$ cat config.mk
export PLATFORM = ihp-sg13g2
export DESIGN_NAME = int_controller
export DESIGN_NICKNAME = d
export VERILOG_FILES = /design/src/rtl/int_controller.sv
export SDC_FILE = /design/constraint.sdc
export NUM_CORES = 1
export LEC_CHECK = 0
export BUFFER_PORTS_ARGS = -buffer_cell sg13g2_buf_2
export CAP_MARGIN = 20
export CORE_MARGIN = 20
export CORE_UTILIZATION = 35
export CTS_CLUSTER_SIZE = 5
export DETAILED_ROUTE_END_ITERATION = 6
export GPL_ROUTABILITY_DRIVEN = 0
export GPL_TIMING_DRIVEN = 0
export PLACE_DENSITY = 0.69
export RECOVER_POWER = 25
export SLEW_MARGIN = 20
export SYNTH_ARGS = -nofsm -noshare
export SYNTH_HDL_FRONTEND = slang
export SYNTH_SLANG_ARGS = --single-unit
$ cat constraint.sdc
create_clock -name clk -period 3 [get_ports clk]
set_clock_uncertainty 0.15 [all_clocks]
set_input_delay 0.15 -clock clk [delete_from_list [all_inputs] [get_ports clk]]
set_output_delay 0.15 -clock clk [all_outputs]
set_load 0.01 [all_outputs]
$ cat src/rtl/int_controller.sv
// int_controller: prioritized, vectored interrupt controller with per-source
// edge/level sensing, maskable pending bits and sticky overflow flags.
module int_controller #(
  parameter int N_SRC = 4,
  parameter logic [31:0] VEC_BASE = 32'h0000_0100,
  parameter int VEC_STRIDE = 16,
  parameter logic [N_SRC-1:0] LEVEL_MASK = '0,
  localparam int IW = N_SRC > 1 ? $clog2(N_SRC) : 1
) (
  input  logic             clk,
  input  logic             rst,
  input  logic [N_SRC-1:0] irq_src,
  input  logic             mask_wr,
  input  logic [N_SRC-1:0] mask_wdata,
  input  logic             ovf_clr,
  input  logic             int_ack,
  input  logic             rfe,
  output logic             int_req,
  output logic [IW-1:0]    int_id,
  output logic [31:0]      vec_addr,
  output logic             in_service,
  output logic [N_SRC-1:0] mask_q,
  output logic [N_SRC-1:0] pend_q,
  output logic [N_SRC-1:0] ovf_q
);
  typedef enum logic [1:0] {IDLE, REQ, SERVICE} state_t;
  state_t state;
  logic [N_SRC-1:0] sync1, sync2, prev, elig, edges, clr;
  logic [2:0] armed;
  logic [IW-1:0] win;
  logic take;
  function automatic logic [31:0] vec(input logic [IW-1:0] id);
    return VEC_BASE + 32'(id) * 32'(VEC_STRIDE);
  endfunction
  // Edges stay suppressed until prev holds a real post-reset sample, so a
  // line held high through reset never looks like a fresh rising edge.
  assign edges = sync2 & ~prev & ~LEVEL_MASK & {N_SRC{armed[2]}};
  assign elig = pend_q & mask_q;
  assign take = state == REQ && int_ack && |elig;
  assign clr = take ? N_SRC'(1) << win : '0;
  always_comb begin
    win = '0;
    for (int i = N_SRC - 1; i >= 0; i--) if (elig[i]) win = IW'(i);
  end
  always_ff @(posedge clk or negedge rst)
    if (!rst) begin
      sync1 <= '0;
      sync2 <= '0;
      prev <= '0;
      armed <= '0;
      mask_q <= '1;
      pend_q <= '0;
      ovf_q <= '0;
    end else begin
      sync1 <= irq_src;
      sync2 <= sync1;
      prev <= sync2;
      armed <= {armed[1:0], 1'b1};
      if (mask_wr) mask_q <= mask_wdata;
      pend_q <= (LEVEL_MASK & sync2) | (~LEVEL_MASK & ((pend_q & ~clr) | edges));
      ovf_q <= (ovf_clr ? '0 : ovf_q) | (edges & pend_q & ~clr);
    end
  always_ff @(posedge clk or negedge rst)
    if (!rst) begin
      state <= IDLE;
      int_req <= 1'b0;
      in_service <= 1'b0;
      int_id <= '0;
      vec_addr <= VEC_BASE;
    end else
      case (state)
        IDLE:
          if (|elig) begin
            state <= REQ;
            int_req <= 1'b1;
            int_id <= win;
            vec_addr <= vec(win);
          end
        REQ:
          if (!(|elig)) begin
            state <= IDLE;
            int_req <= 1'b0;
          end else begin
            int_id <= win;
            vec_addr <= vec(win);
            if (int_ack) begin
              state <= SERVICE;
              int_req <= 1'b0;
              in_service <= 1'b1;
            end
          end
        SERVICE:
          if (rfe) begin
            state <= IDLE;
            in_service <= 1'b0;
          end
        default: state <= IDLE;
      endcase
endmodule

* Yosys cells after proc, flatten, opt, wreduce, memory -nomap -nowiden
Cells that the tools add are included. W data, S select, Z words.
Storage, ports and cells: register bits 65, latch bits 0, memory bits (writable) 0, bits in read-only memories 0, output and inout bits 48, logic and storage cells 61, memories kept 0
Cells by class: add/sub/neg operators 1, multipliers 0, div/mod/pow operators 0, order comparisons 0, equal/unequal tests 7, shift operators 1, muxes and demuxes 19, bitwise operators 10, reduce and logical (&&, ||, !) cells 11
Operators by type and width (count):
- $and A4 B4 Y4 | 6
- $mux W2 | 8
- $add A9 B6 Y10 const A | 1
- $mux W4 | 2
- $not A4 Y4 | 2
- $or A4 B4 Y4 | 2
- $mux W1 | 6
- $ne A2 B2 Y1 const B | 3
- $pmux W2 S3 | 1
- $reduce_and A3 Y1 | 2
- $pmux W1 S2 | 2
- $reduce_and A4 Y1 | 1
- $reduce_bool A2 Y1 | 2
- $reduce_or A4 Y1 | 1
- $shl A1 B2 Y4 const A | 1
- $ne A3 B3 Y1 const B | 1
- $eq A2 B1 Y1 const B | 1
- $eq A2 B2 Y1 const B | 1
- $logic_and A1 B1 Y1 | 2
- $logic_not A2 Y1 | 1
- $ne A2 B1 Y1 const B | 1
- $reduce_and A2 Y1 | 1
- $reduce_or A2 Y1 | 1

* Longest topological paths before layout
Gate-level depths: netlist (run 1).
depth in word-level cells 10, mapped depth 4, mapped depth without buffers 4

* Worst setup path before layout (run 1)
No wires, ideal clock.
kind reg-to-reg, start point reg state[1], end point reg ovf_q[3], library setup time 0.122 ns, arrival 0.690 ns, data required time 2.728 ns, path slack 2.038 ns, stages on the path, launching flop included 5, buffers on the path 0, clock period less this slack 0.962 ns, path through dfrbpq_1 nand3b_1 nand3b_1 o21ai_1 o21ai_1
On the way: word-level cells in the longest chain between the ends 7
Ends and longest elaborated chain:
- start, declared | RTL line 27 | state_t state;
- start signal, assigned | RTL line 65 | state <= IDLE;
- start signal, assigned | RTL line 74 | state <= REQ;
- start signal, assigned | RTL line 81 | state <= IDLE;
- $eq A2 B1 Y1 | RTL line 39 | assign take = state == REQ && int_ack && |elig;
- $logic_and A1 B1 Y1 (2 in a row) | RTL line 39
- $mux W4 | RTL line 40 | assign clr = take ? N_SRC'(1) << win : '0;
- $not A4 Y4 | RTL line 61 | ovf_q <= (ovf_clr ? '0 : ovf_q) | (edges & pend_q & ~clr);
- $and A4 B4 Y4 | RTL line 61
- $or A4 B4 Y4 | RTL line 61
- end signal, assigned | RTL line 61
- end, declared | RTL line 24 | output logic [N_SRC-1:0] ovf_q
No other way between the ends. A chain may end at the register's enable or synchronous reset.

==> results of run 1 <==
## synth_stat cells
| master | instances |
|---|---|
| sg13g2_a21oi_1 | 6 |
| sg13g2_nand4_1 | 1 |
| sg13g2_nand2b_2 | 1 |
| sg13g2_a22oi_1 | 2 |
| sg13g2_nand2_1 | 9 |
| sg13g2_inv_1 | 6 |
| sg13g2_nor2b_1 | 3 |
| sg13g2_mux2_1 | 1 |
| sg13g2_dfrbpq_1 | 33 |
| sg13g2_nand2b_1 | 10 |
| sg13g2_tielo | 1 |
| sg13g2_o21ai_1 | 10 |
| sg13g2_nor2_1 | 7 |
| sg13g2_tiehi | 1 |
| sg13g2_buf_1 | 32 |
| sg13g2_nand3b_1 | 6 |
| sg13g2_and2_1 | 1 |
## area by class of cell
type | instances | area (µm²)
sequential | 33 | 1620
clock inverter | 7 | 38.1
fill | 393 | 3210
buffer | 32 | 232
clock buffer | 9 | 131
multi-input combinational | 57 | 530
tie | 31 | 225
inverter | 6 | 32.7
timing repair buffer | 52 | 573
## repair_timing
action                    in CTS  in global routing
setup buffers                  0                  0
hold endpoints to repair      14                  0
hold buffers                  16                  0
## final timing paths
path                                         to  slack [ns]  depth (start not counted)                  from
hold / removal               sync2[2]$_DFF_PN0_        0.04                          0    sync1[2]$_DFF_PN0_
setup reg to reg             ovf_q[3]$_DFF_PN0_        1.90                          4  state[1]$_DFFE_PN0P_
hold reg to reg              sync2[2]$_DFF_PN0_        0.04                          0    sync1[2]$_DFF_PN0_
max in group clk             ovf_q[3]$_DFF_PN0_        1.79                          6               int_ack
setup / recovery             ovf_q[0]$_DFF_PN0_        1.79                          4                   rst
min in group asynchronous  state[1]$_DFFE_PN0P_        0.35                          2                   rst
## cells by family (layout without fill, tap and decap cells)
group                  after synthesis  after routing  share of synthesized area
other                                2             31                    0.00598
muxes                                1              1                    0.00748
and+or+nand+nor                     38             38                      0.142
AOI/OAI and AO/OA                   18             18                     0.0688
DFF                                 33             33                      0.666
buffers and inverters               38            106                      0.109
## per-layer routing
metal,track usage,up-vias,part of all wire
Metal4,0,0,0.0026
Metal3,0.0770,8,0.49
Metal1,-,572,-
Metal2,0.103,395,0.51
Metal5,0,-,0
## power breakdown
part	switching, mW	internal [mW]
sequential	0.0384	0.693
combinational	0.109	0.115
clock	0.103	0.117
total	0.250	0.925
## flip-flops by register name, summed over array words and instances, names as in the netlist
| register | cells |
|---|---|
| state | 2 |
| pend_q | 4 |
| sync1 | 4 |
| int_req | 1 |
| prev | 4 |
| sync2 | 4 |
| ovf_q | 4 |
| in_service | 1 |
| mask_q | 4 |
| int_id | 2 |
| armed | 3 |
## worst reg2reg max path: stages, from the launching register on
cell,delay (ns)
sg13g2_dfrbpq_1,0.22
sg13g2_nand3b_1,0.20
sg13g2_nand3b_1,0.18
sg13g2_o21ai_1,0.15
sg13g2_o21ai_1,0.08
## per-stage QoR
step,area [µm²],util,total power [mW]
floorplan,2640,-,0.855
global placement,2920,0.443,0.943
detailed placement,2950,0.448,0.950
CTS,3380,0.513,1.19
global route,3380,0.513,1.24
finish,3380,0.513,1.17
==> impl_summary.md, run 1 <==
Floorplanning
The die is 123 µm tall. The initial utilization of the core area, before any placement, comes to 0.368. The horizontal die dimension is 123 µm. The boundary pin count is 62.

Tap insertion was completed with 0 tapcells. In this run the core area contains 21 standard-cell rows. After floorplanning, the core was sized to cover between 6000 and 7000 µm².

The die footprint is about 15,000 µm².

Setup path
The cell family contributing the most delay on the critical path is buffers and inverters. The cell type of the slowest stage on the worst timing path is sg13g2_dlygate4sd3_1. The most numerous cell type found on the critical path is sg13g2_buf_1. The critical path contains buffers and inverters numbering 4 combined.

The critical path startpoint category is a primary input. For this run, the slowest stage of the critical path takes 0.34 ns. The required time at the endpoint of the critical path is between 2 and 3 ns. At the worst endpoint, the arrival time is between 1 and 1.5 ns. Walking the worst path, the cells encountered are dlygate4sd3_1, buf_1, buf_1, buf_1. The maximum fanout encountered on the critical timing path is 8. The type of the worst setup path is primary input to async pin. STA classifies the critical path endpoint as an async pin.

Place
During placement, the flow inserted port buffers numbering 31. In this run, placement finished with an instance count of ~200. The setup slack after placement is between 1.5 and 2 ns. The sum of net half-perimeters after detailed placement is about 3500 µm.

Timing
The achievable frequency is 0.825 GHz. The routed design could run at a clock period as short as 1.21 ns. The final worst-path setup slack is 1.79 ns. Setup violations remaining at the end of the flow were counted as 0. The final number of max-transition violations is 0. Setup repair after global routing left no endpoint under its margin. The hold violation total from the final report came to 0. The worst-case headroom to the max-slew limit is 0.905. The number of max-fanout violations in the final report is 0.

Of the available clock period, the critical path in the final layout requires 0.404. The final-layout setup total negative slack is 0 ns. Hold timing on the final database bottoms out at a slack of 0.0447 ns. For the pin with the worst max-slew slack, the measured transition is roughly 0.24 ns.

Cells and area
The number of standard cells in the final layout excluding fillers is around 230. In the layout the commonest cells are sg13g2_buf_1 (40), sg13g2_dfrbpq_1 (33), sg13g2_tielo (29), sg13g2_buf_2 (28), sg13g2_dlygate4sd3_1 (16). The ratio of cells with drive above 1 in the final layout is 0.167. The number of diodes is 0. The number of nets at the end of the flow is between 200 and 250. The layout overhead on the synthesized area is 39.3%.

The most frequent standard cell in the layout excluding fill and tap cells is sg13g2_buf_1.

Clocking
The longest clock path from root to sink contains 2 buffers. For the worst-skew pair, the clock arrives at the later sink with an insertion delay of 0.21 ns. The register clock-pin slew on the reported worst setup and hold paths is ~0.04 ns. The number of buffers created by CTS is 9. TritonCTS built the clock tree. The cell sitting at the root of the clock tree is a sg13g2_buf_4. Gates resized during post-CTS repair numbered 0. The count of clock tree sinks is 33. The H-tree was split into 3 levels.

GRT
The largest net degree at the start of global routing is 9. The number of global-route vias before repair is around 1,100. In the global route stage, overall resource usage came out at 0.0443. The first global-routing pass estimated ~7100 µm of wire. The residual overflow from global routing is 0. The initial antenna violation count is 0.

Job
Max-cap violations in this run came to 0.

Detailed routing
The post-route Metal2 wirelength is between 2000 and 2500 µm. The final antenna-violating net count is 0. The detailed router finished its first iteration with 32 violations. For this run, design rule violations remaining after detail routing come to 0. The total length of routed wires is ~4600 µm.

Dividing the detail-routed wire length by the instance count gives between 20 and 25 µm. The number of vias after detailed routing is approximately 980. The routed wire length on Metal3 is approximately 2200 µm.

The number of optimization iterations in the first detailed-route pass is 4. The via density per instance is around 4.3. Summed over all nets, wire length on Metal4 after detailed routing comes to around 12 µm.

Yosys
After synthesis, the netlist uses 17 different library cells. In this run the cell area of the synthesized design comes to between 2000 and 2500 µm². The synthesized design contains 33 register bits. The synthesized design spends more area on one cell type than any other, namely sg13g2_dfrbpq_1. The total number of yosys warnings is 1.

The per-instance average area after synthesis is roughly 19 µm². After technology mapping, the gate count stands at 130. By area the synthesized netlist is led by sg13g2_dfrbpq_1 (67%), sg13g2_buf_1 (9.6%), sg13g2_nand2b_1 (3.7%), sg13g2_o21ai_1 (3.7%), sg13g2_nand3b_1 (3.1%).

The share of synthesized area in the top cell type comes to 0.666. Of the synthesized area, sequential elements account for 0.666.

Power and ir drop
For this design the static power due to leakage is approximately 220 nW. The worst-case vdd ir drop is 1.82 mV. Power spread over the standard cell area amounts to 348 nW/µm².

Status
The run finished with clean final reports.

Hold path
The type of the worst min-delay path is flop to flop.
No activity file was read; power rests on OpenSTA's default activity.
==> run 2: changes to the inputs <==
- PLACE_DENSITY: 0.69 -> 0.71
- clock period: 3 -> 1.1 ns (I/O delays scaled with it)
==> impl_summary.md, run 2 (same netlist as run 1, synthesis figures left out) <==
Status
The run finished with clean final reports.

Hold path
The type of the worst min-delay path is flop to flop.

Floorplanning
The die footprint is 15,200 µm². Across the placement rows, the number of tap cells is 0. In this run the core area contains 21 standard-cell rows. The die is around 120 µm wide. In this run the vertical extent of the chip is ~120 µm. The core region is around 6600 µm². The boundary pin count is a little over 60. For this configuration, the core starts out at a cell density of 0.368.

GRT
The global-route usage over all layers is 0.0451. After global routing the overflow that remains totals 0. The wire length of the first global-routing pass is approximately 7200 µm. The largest net degree at the start of global routing is 9. The initial antenna violation count is 0. The number of global-route vias before repair is around 1,200.

Clocking
The number of buffers created by CTS is 9. The register clock-pin slew on the reported worst setup and hold paths is approximately 0.04 ns. The later pin in the worst-skew pair is clocked with a latency of around 0.22 ns. The H-tree was split into 3 levels.

The clock passes through at most 2 buffers. The clock drives 33 sinks. The cell sitting at the root of the clock tree is a sg13g2_buf_4. The clock tree from TritonCTS is done.

Detailed routing
The via density per instance is between 4 and 5. In the routed design, unresolved DRC markers number 0. The pre-antenna-repair detailed-routing pass consisted of 4 iterations. The final antenna-violating net count is 0. The total length of routed wires is about 4600 µm.

After detailed routing, the average wire length per cell comes to around 20 µm. For this block, the initial DRC count from the detailed router was 24. Summing over every cut layer, the via total after detailed routing is ~980.

Power and ir drop
The analysis attributes to cell leakage a power of about 220 nW. The completed layout was analyzed and its total power is between 3 and 4 mW. The cell-internal power is 2.53 mW. The proportion of power drawn by combinational gates is 0.193. The share of total power dissipated in the clock network is 0.186. The worst-case vdd ir drop is ~5.9 mV.

The power per unit of standard cell area is 947 nW/µm². The share of total power in sequential cells is 0.621. The switching fraction of total power is 0.216. The switching power summed over all nets is just under 0.7 mW.

Setup path
STA classifies the critical path startpoint as a flop. The type of the worst setup path is flop to flop. The worst setup path is captured at a flop. Setup slack on the worst reg-to-reg path comes out at about 0.05 ns.

The endpoint of the worst-slack reg-to-reg timing path is int_id[0]$_DFFE_PN0P_. For the worst setup path, the data required time is around 1.1 ns. The endpoint of the worst setup timing path is int_id[0]$_DFFE_PN0P_.

The biggest cell delay along the critical path is about 0.22 ns. The worst register-to-register path has a depth of 4. The cell type of the slowest stage on the worst timing path is sg13g2_dfrbpq_1. The launch point of the worst reg-to-reg path is mask_q[0]$_DFFE_PN1P_. The data arrival time of the worst path is 1.00 ns. The launching element of the worst setup path is mask_q[0]$_DFFE_PN1P_. Walking the worst path, the cells encountered are nand2b_1, nand4_1, nor2b_1, mux2_1.

The maximum fanout encountered on the critical timing path is 4.

Place
Once placement completed, the tool counted placed cells totaling approximately 200. The sum of net half-perimeters after detailed placement is 3520 µm. The count of input and output buffers is 31.

Timing
The final number of max-transition violations is 0. The number of max-fanout violations in the final report came to 0. The hold violation total from the final report is 0. The final critical path time including I/O delays and setup is 1.05 ns. After routing, the total negative slack on setup checks comes to 0 ns. Of the available clock period, the critical path in the final layout requires 0.956. Timing would allow up to 0.951 GHz. The worst pin sits at a relative slew slack of 0.911. The final hold slack is 0.0413 ns.

Setup violations remaining at the end of the flow were counted as 0. Setup repair after global routing left no endpoint under its margin. For the pin with the worst max-slew slack, the measured transition is 0.223 ns.

Cells and area
The final layout contains 238 nets. The layout overhead on the synthesized area is 40.3%. The most frequent standard cell in the layout excluding fill and tap cells is sg13g2_buf_1. In the layout the commonest cells are sg13g2_buf_1 (41), sg13g2_dfrbpq_1 (32), sg13g2_tielo (29), sg13g2_buf_2 (28), sg13g2_dlygate4sd3_1 (17). The final-layout fill cell count is 386. The number of standard cells in the final layout excluding fillers is 229.

The ratio of cells with drive above 1 in the final layout is 0.170. The number of diodes is 0.

Job
The tool flagged a number of max-cap violations equal to 0.
run 2: layout make-up:
| cell class | instances | area (µm²) | share of cell area |
|---|---|---|---|
| Sequential cell | 33 | 1620 | 0.475 |
| Timing Repair Buffer | 54 | 597 | 0.175 |
| Multi-Input combinational cell | 57 | 530 | 0.156 |
| Buffer | 32 | 232 | 0.0682 |
| Tie cell | 31 | 225 | 0.0661 |
| Clock buffer | 9 | 131 | 0.0384 |
| Clock inverter | 7 | 38.1 | 0.0112 |
| Inverter | 6 | 32.7 | 0.00959 |
run 2: what timing repair did:
| action | CTS | global route |
|---|---|---|
| setup endpoints to repair | 1 | 12 |
| resized for setup | 0 | 2 |
| pin swaps | 0 | 2 |
| hold endpoints to repair | 17 | 0 |
| hold buffers | 17 | 0 |
| setup buffers | 1 | 0 |
run 2: worst min-delay path by stage:
stage	start	end	slack (ns)	cells past startpoint
final	armed[0]$_DFF_PN0_	armed[1]$_DFF_PN0_	0.04	0
after global routing	armed[0]$_DFF_PN0_	armed[1]$_DFF_PN0_	0.05	0
after CTS	armed[0]$_DFF_PN0_	armed[1]$_DFF_PN0_	0.04	0
after detailed placement	irq_src[1]	sync1[1]$_DFF_PN0_	-0.004	1
after global placement	irq_src[1]	sync1[1]$_DFF_PN0_	-0.003	1
after floorplan	irq_src[0]	sync1[0]$_DFF_PN0_	-0.06	0
run 2: critical path: cells and delay by family (launching register included):
family        cells  cell delay [ns]
flops             1             0.22
mux               1             0.14
simple gates      3             0.44
run 2: through the flow:
| step | instance area (µm²) | setup WS (ns) | utilization |
|---|---|---|---|
| after global routing | 3400 | 0.00419 | 0.516 |
| after floorplan | 2640 | 0.138 | - |
| after detailed placement | 2950 | 0.0243 | 0.448 |
| after CTS | 3410 | 0.00936 | 0.517 |
| final | 3400 | 0.0489 | 0.516 |
| after global placement | 2920 | 0.0189 | 0.443 |
run 2: power groups by stage:
| stage | Sequential (mW) | Clock [mW] | Combinational (mW) |
|---|---|---|---|
| after floorplan | 2.03 | 0 | 0.306 |
| after global placement | 2.01 | 0 | 0.561 |
| after detailed placement | 2.02 | 0 | 0.573 |
| after CTS | 2.00 | 0.621 | 0.628 |
| after global routing | 2.03 | 0.674 | 0.694 |
| final | 2.00 | 0.600 | 0.622 |
run 2: routing by layer:
layer | global-route usage | wire, µm | vias up
Metal1 | - | - | 582
Metal2 | 0.102 | 2410 | 396
Metal3 | 0.0802 | 2180 | 6
Metal4 | 0 | 13 | 0
Metal5 | 0 | 0 | -
==> run 3: changes to the inputs <==
- CELL_PAD_IN_SITES_DETAIL_PLACEMENT: not set -> 2
- CELL_PAD_IN_SITES_GLOBAL_PLACEMENT: not set -> 2
- CORE_UTILIZATION: 35 -> 27
- PLACE_DENSITY: 0.71 -> 0.83
- SETUP_SLACK_MARGIN: not set -> 0.02
==> impl_summary.md, run 3 (same netlist as run 1, synthesis figures left out) <==
Power and ir drop
Power comes to 3.29 mW. The total leakage power is around 330 nW. The worst-case IR drop observed on VDD is slightly below 8 mV. The power per unit of standard cell area is ~960 nW/µm².

Setup path
On the critical path, the stage with the largest delay is an instance of sg13g2_dfrbpq_2. Along the worst path, the maximum fanout reaches 4. The required time at the endpoint of the critical path is 1.06 ns. At the worst endpoint, the arrival time is just over 1 ns. The setup slack on the worst flop-to-flop path is 0.04 ns. The worst setup path is launched from a flop.

The number of cells on the worst reg-to-reg path is 4. The critical path goes through nand2b_2, nand4_1, nor2b_2, mux2_1. The biggest cell delay along the critical path is about 0.21 ns. The worst register-to-register path begins at mask_q[2]$_DFFE_PN1P_. The type of destination of the critical path is a flop. The type of the worst setup path is flop to flop. The endpoint of the worst-slack reg-to-reg timing path is int_id[0]$_DFFE_PN0P_.

Clocking
The clock tree buffer depth is 2. The number of buffers created by CTS is 9. The clock tree synthesis step divided the H-tree into 3 levels. TritonCTS built the clock tree. The clock network latency to the later pin of the worst-skew pair is around 0.22 ns. CTS saw 33 sinks. The clock root buffer is sg13g2_buf_4. The register clock-pin slew on the reported worst setup and hold paths is roughly 0.04 ns.

Detailed routing
The routed design has between 5000 and 6000 µm of wire. The routed layout has between 1,000 and 1,500 vias. In this run, the number of DRC markers left after iteration 0 of detailed routing was 27. In this run the remaining antenna-violating nets after routing total 0. After detailed routing, the number of remaining DRC violations is 0. The routed wire length on Metal3 is 2690 µm. The via density per instance is 4.44. The wire length per cell is approximately 24 µm.

The total length of routed Metal4 wires is 0 µm. The number of optimization iterations in the first detailed-route pass is 3. In the final routing, the length of wire on Metal2 measures 2840 µm.

Timing
The final number of max-transition violations was 0. The final worst-path setup slack is about 0.042 ns. Setup repair after global routing could not meet its margin everywhere. In the final timing run, aggregate negative setup slack is 0 ns. The worst-case headroom to the max-slew limit is 0.911.

The transition time at the pin with the least slew margin is between 0.2 and 0.25 ns. Setup violations remaining at the end of the flow were counted as 0. Based on the critical path, the design can be clocked at up to 0.946 GHz. The smallest clock period supported by the final layout is computed as 1.06 ns.

The period utilization is 0.961. The number of max-fanout violations in the final report is 0. The hold violation total from the final report is 0.

GRT
The residual overflow from global routing is 0. The number of global-route vias before repair came to 1,221. The first global-routing pass estimated about 8500 µm of wire. Across every metal layer, demand over resource in global routing totals 0.0451.

The initial antenna violation count is 0. The largest net degree at the start of global routing is 9.

Cells and area
In the final layout, the share of cells above drive strength 1 is 0.207. In the layout the commonest cells are sg13g2_buf_1 (44), sg13g2_buf_2 (30), sg13g2_tielo (29), sg13g2_dfrbpq_1 (28), sg13g2_dlygate4sd3_1 (15). The final-layout fill cell count is just under 600. The most frequent standard cell in the layout excluding fill and tap cells is sg13g2_buf_1. The finished cells cover about 3400 µm². The number of nets at the end of the flow is roughly 240. The layout overhead on the synthesized area is 41.5%. The number of diodes is 0.

Measured on the finished design, the core utilization comes to 0.400.

Floorplanning
Row generation in the floorplan step produced 24 rows. The vertical die dimension is around 130 µm. The effective utilization at floorplan is 0.283. The area of the core is ~8600 µm². The die footprint is ~18,000 µm².

The flow inserted 0 tap cells. 62 I/O pins were placed. The horizontal die dimension is between 100 and 150 µm.

Hold path
The type of the worst min-delay path is primary input to async pin.

Job
The max-cap violation count is 0.

Status
The flow ran to the end, and the final reports show no timing, DRC or antenna violations.

Place
The setup slack after placement is -0.0123 ns. Detailed placement ended at an HPWL of approximately 4400 µm. Port buffering added 31 buffers. The cell area after placement is about 3000 µm².
==> run 3: what timing repair did <==
action / 4_1_cts / 5_1_grt
endpoints found under the hold margin: 16 / 0
pin swaps: 1 / 2
hold buffers: 15 / 0
setup buffers: 2 / 3
setup endpoints to repair: 5 / 9
gates resized for setup: 0 / 8
==> run 3: worst max path at each step <==
stage	startpoint	to	slack, ns	cells past startpoint
after floorplan	state[1]$_DFFE_PN0P_	ovf_q[3]$_DFF_PN0_	0.14	4
after detailed placement	mask_q[2]$_DFFE_PN1P_	int_id[0]$_DFFE_PN0P_	-0.01	4
after global routing	mask_q[2]$_DFFE_PN1P_	int_id[0]$_DFFE_PN0P_	-0.006	4
after global placement	state[1]$_DFFE_PN0P_	pend_q[3]$_DFF_PN0_	0.003	4
final	mask_q[2]$_DFFE_PN1P_	int_id[0]$_DFFE_PN0P_	0.04	4
after CTS	mask_q[0]$_DFFE_PN1P_	int_id[0]$_DFFE_PN0P_	-0.01	4
==> run 3: routing by layer <==
metal | part of all wire | global-route usage | vias up
Metal1 | - | - | 585
Metal2 | 0.51 | 0.107 | 444
Metal3 | 0.49 | 0.0770 | 0
Metal4 | 0 | 0 | 0
Metal5 | 0 | 0 | -
==> run 3: power breakdown <==
group | switching, mW | internal, mW | total, mW
clock | 0.297 | 0.318 | 0.615
combinational | 0.323 | 0.333 | 0.656
sequential | 0.118 | 1.90 | 2.02
total | 0.737 | 2.55 | 3.29
==> run 3: layout make-up <==
| class | instances | area (µm²) | area share |
|---|---|---|---|
| clock buffers | 9 | 131 | 0.0381 |
| multi-input cells | 57 | 544 | 0.159 |
| tie cells | 31 | 225 | 0.0655 |
| repair buffers | 57 | 604 | 0.176 |
| flip-flops and latches | 33 | 1630 | 0.474 |
| clock inverters | 7 | 38.1 | 0.0111 |
| inverters | 6 | 32.7 | 0.00951 |
| plain buffers | 32 | 232 | 0.0677 |
==> run 3: worst max-delay path, delay by kind of cell (launching register included) <==
kind | cells | cell delay [ns]
multiplexers | 1 | 0.13
AND/OR/NAND/NOR | 3 | 0.46
flip-flops | 1 | 0.21
==> run 3: through the flow <==
stage	instances	hold WS, ns
4_1_cts	229	0.0427
2_1_floorplan	159	-0.0628
6_report	232	0.0446
3_3_place_gp	190	-0.00306
3_5_place_dp	196	-0.00307
5_1_grt	232	0.0491
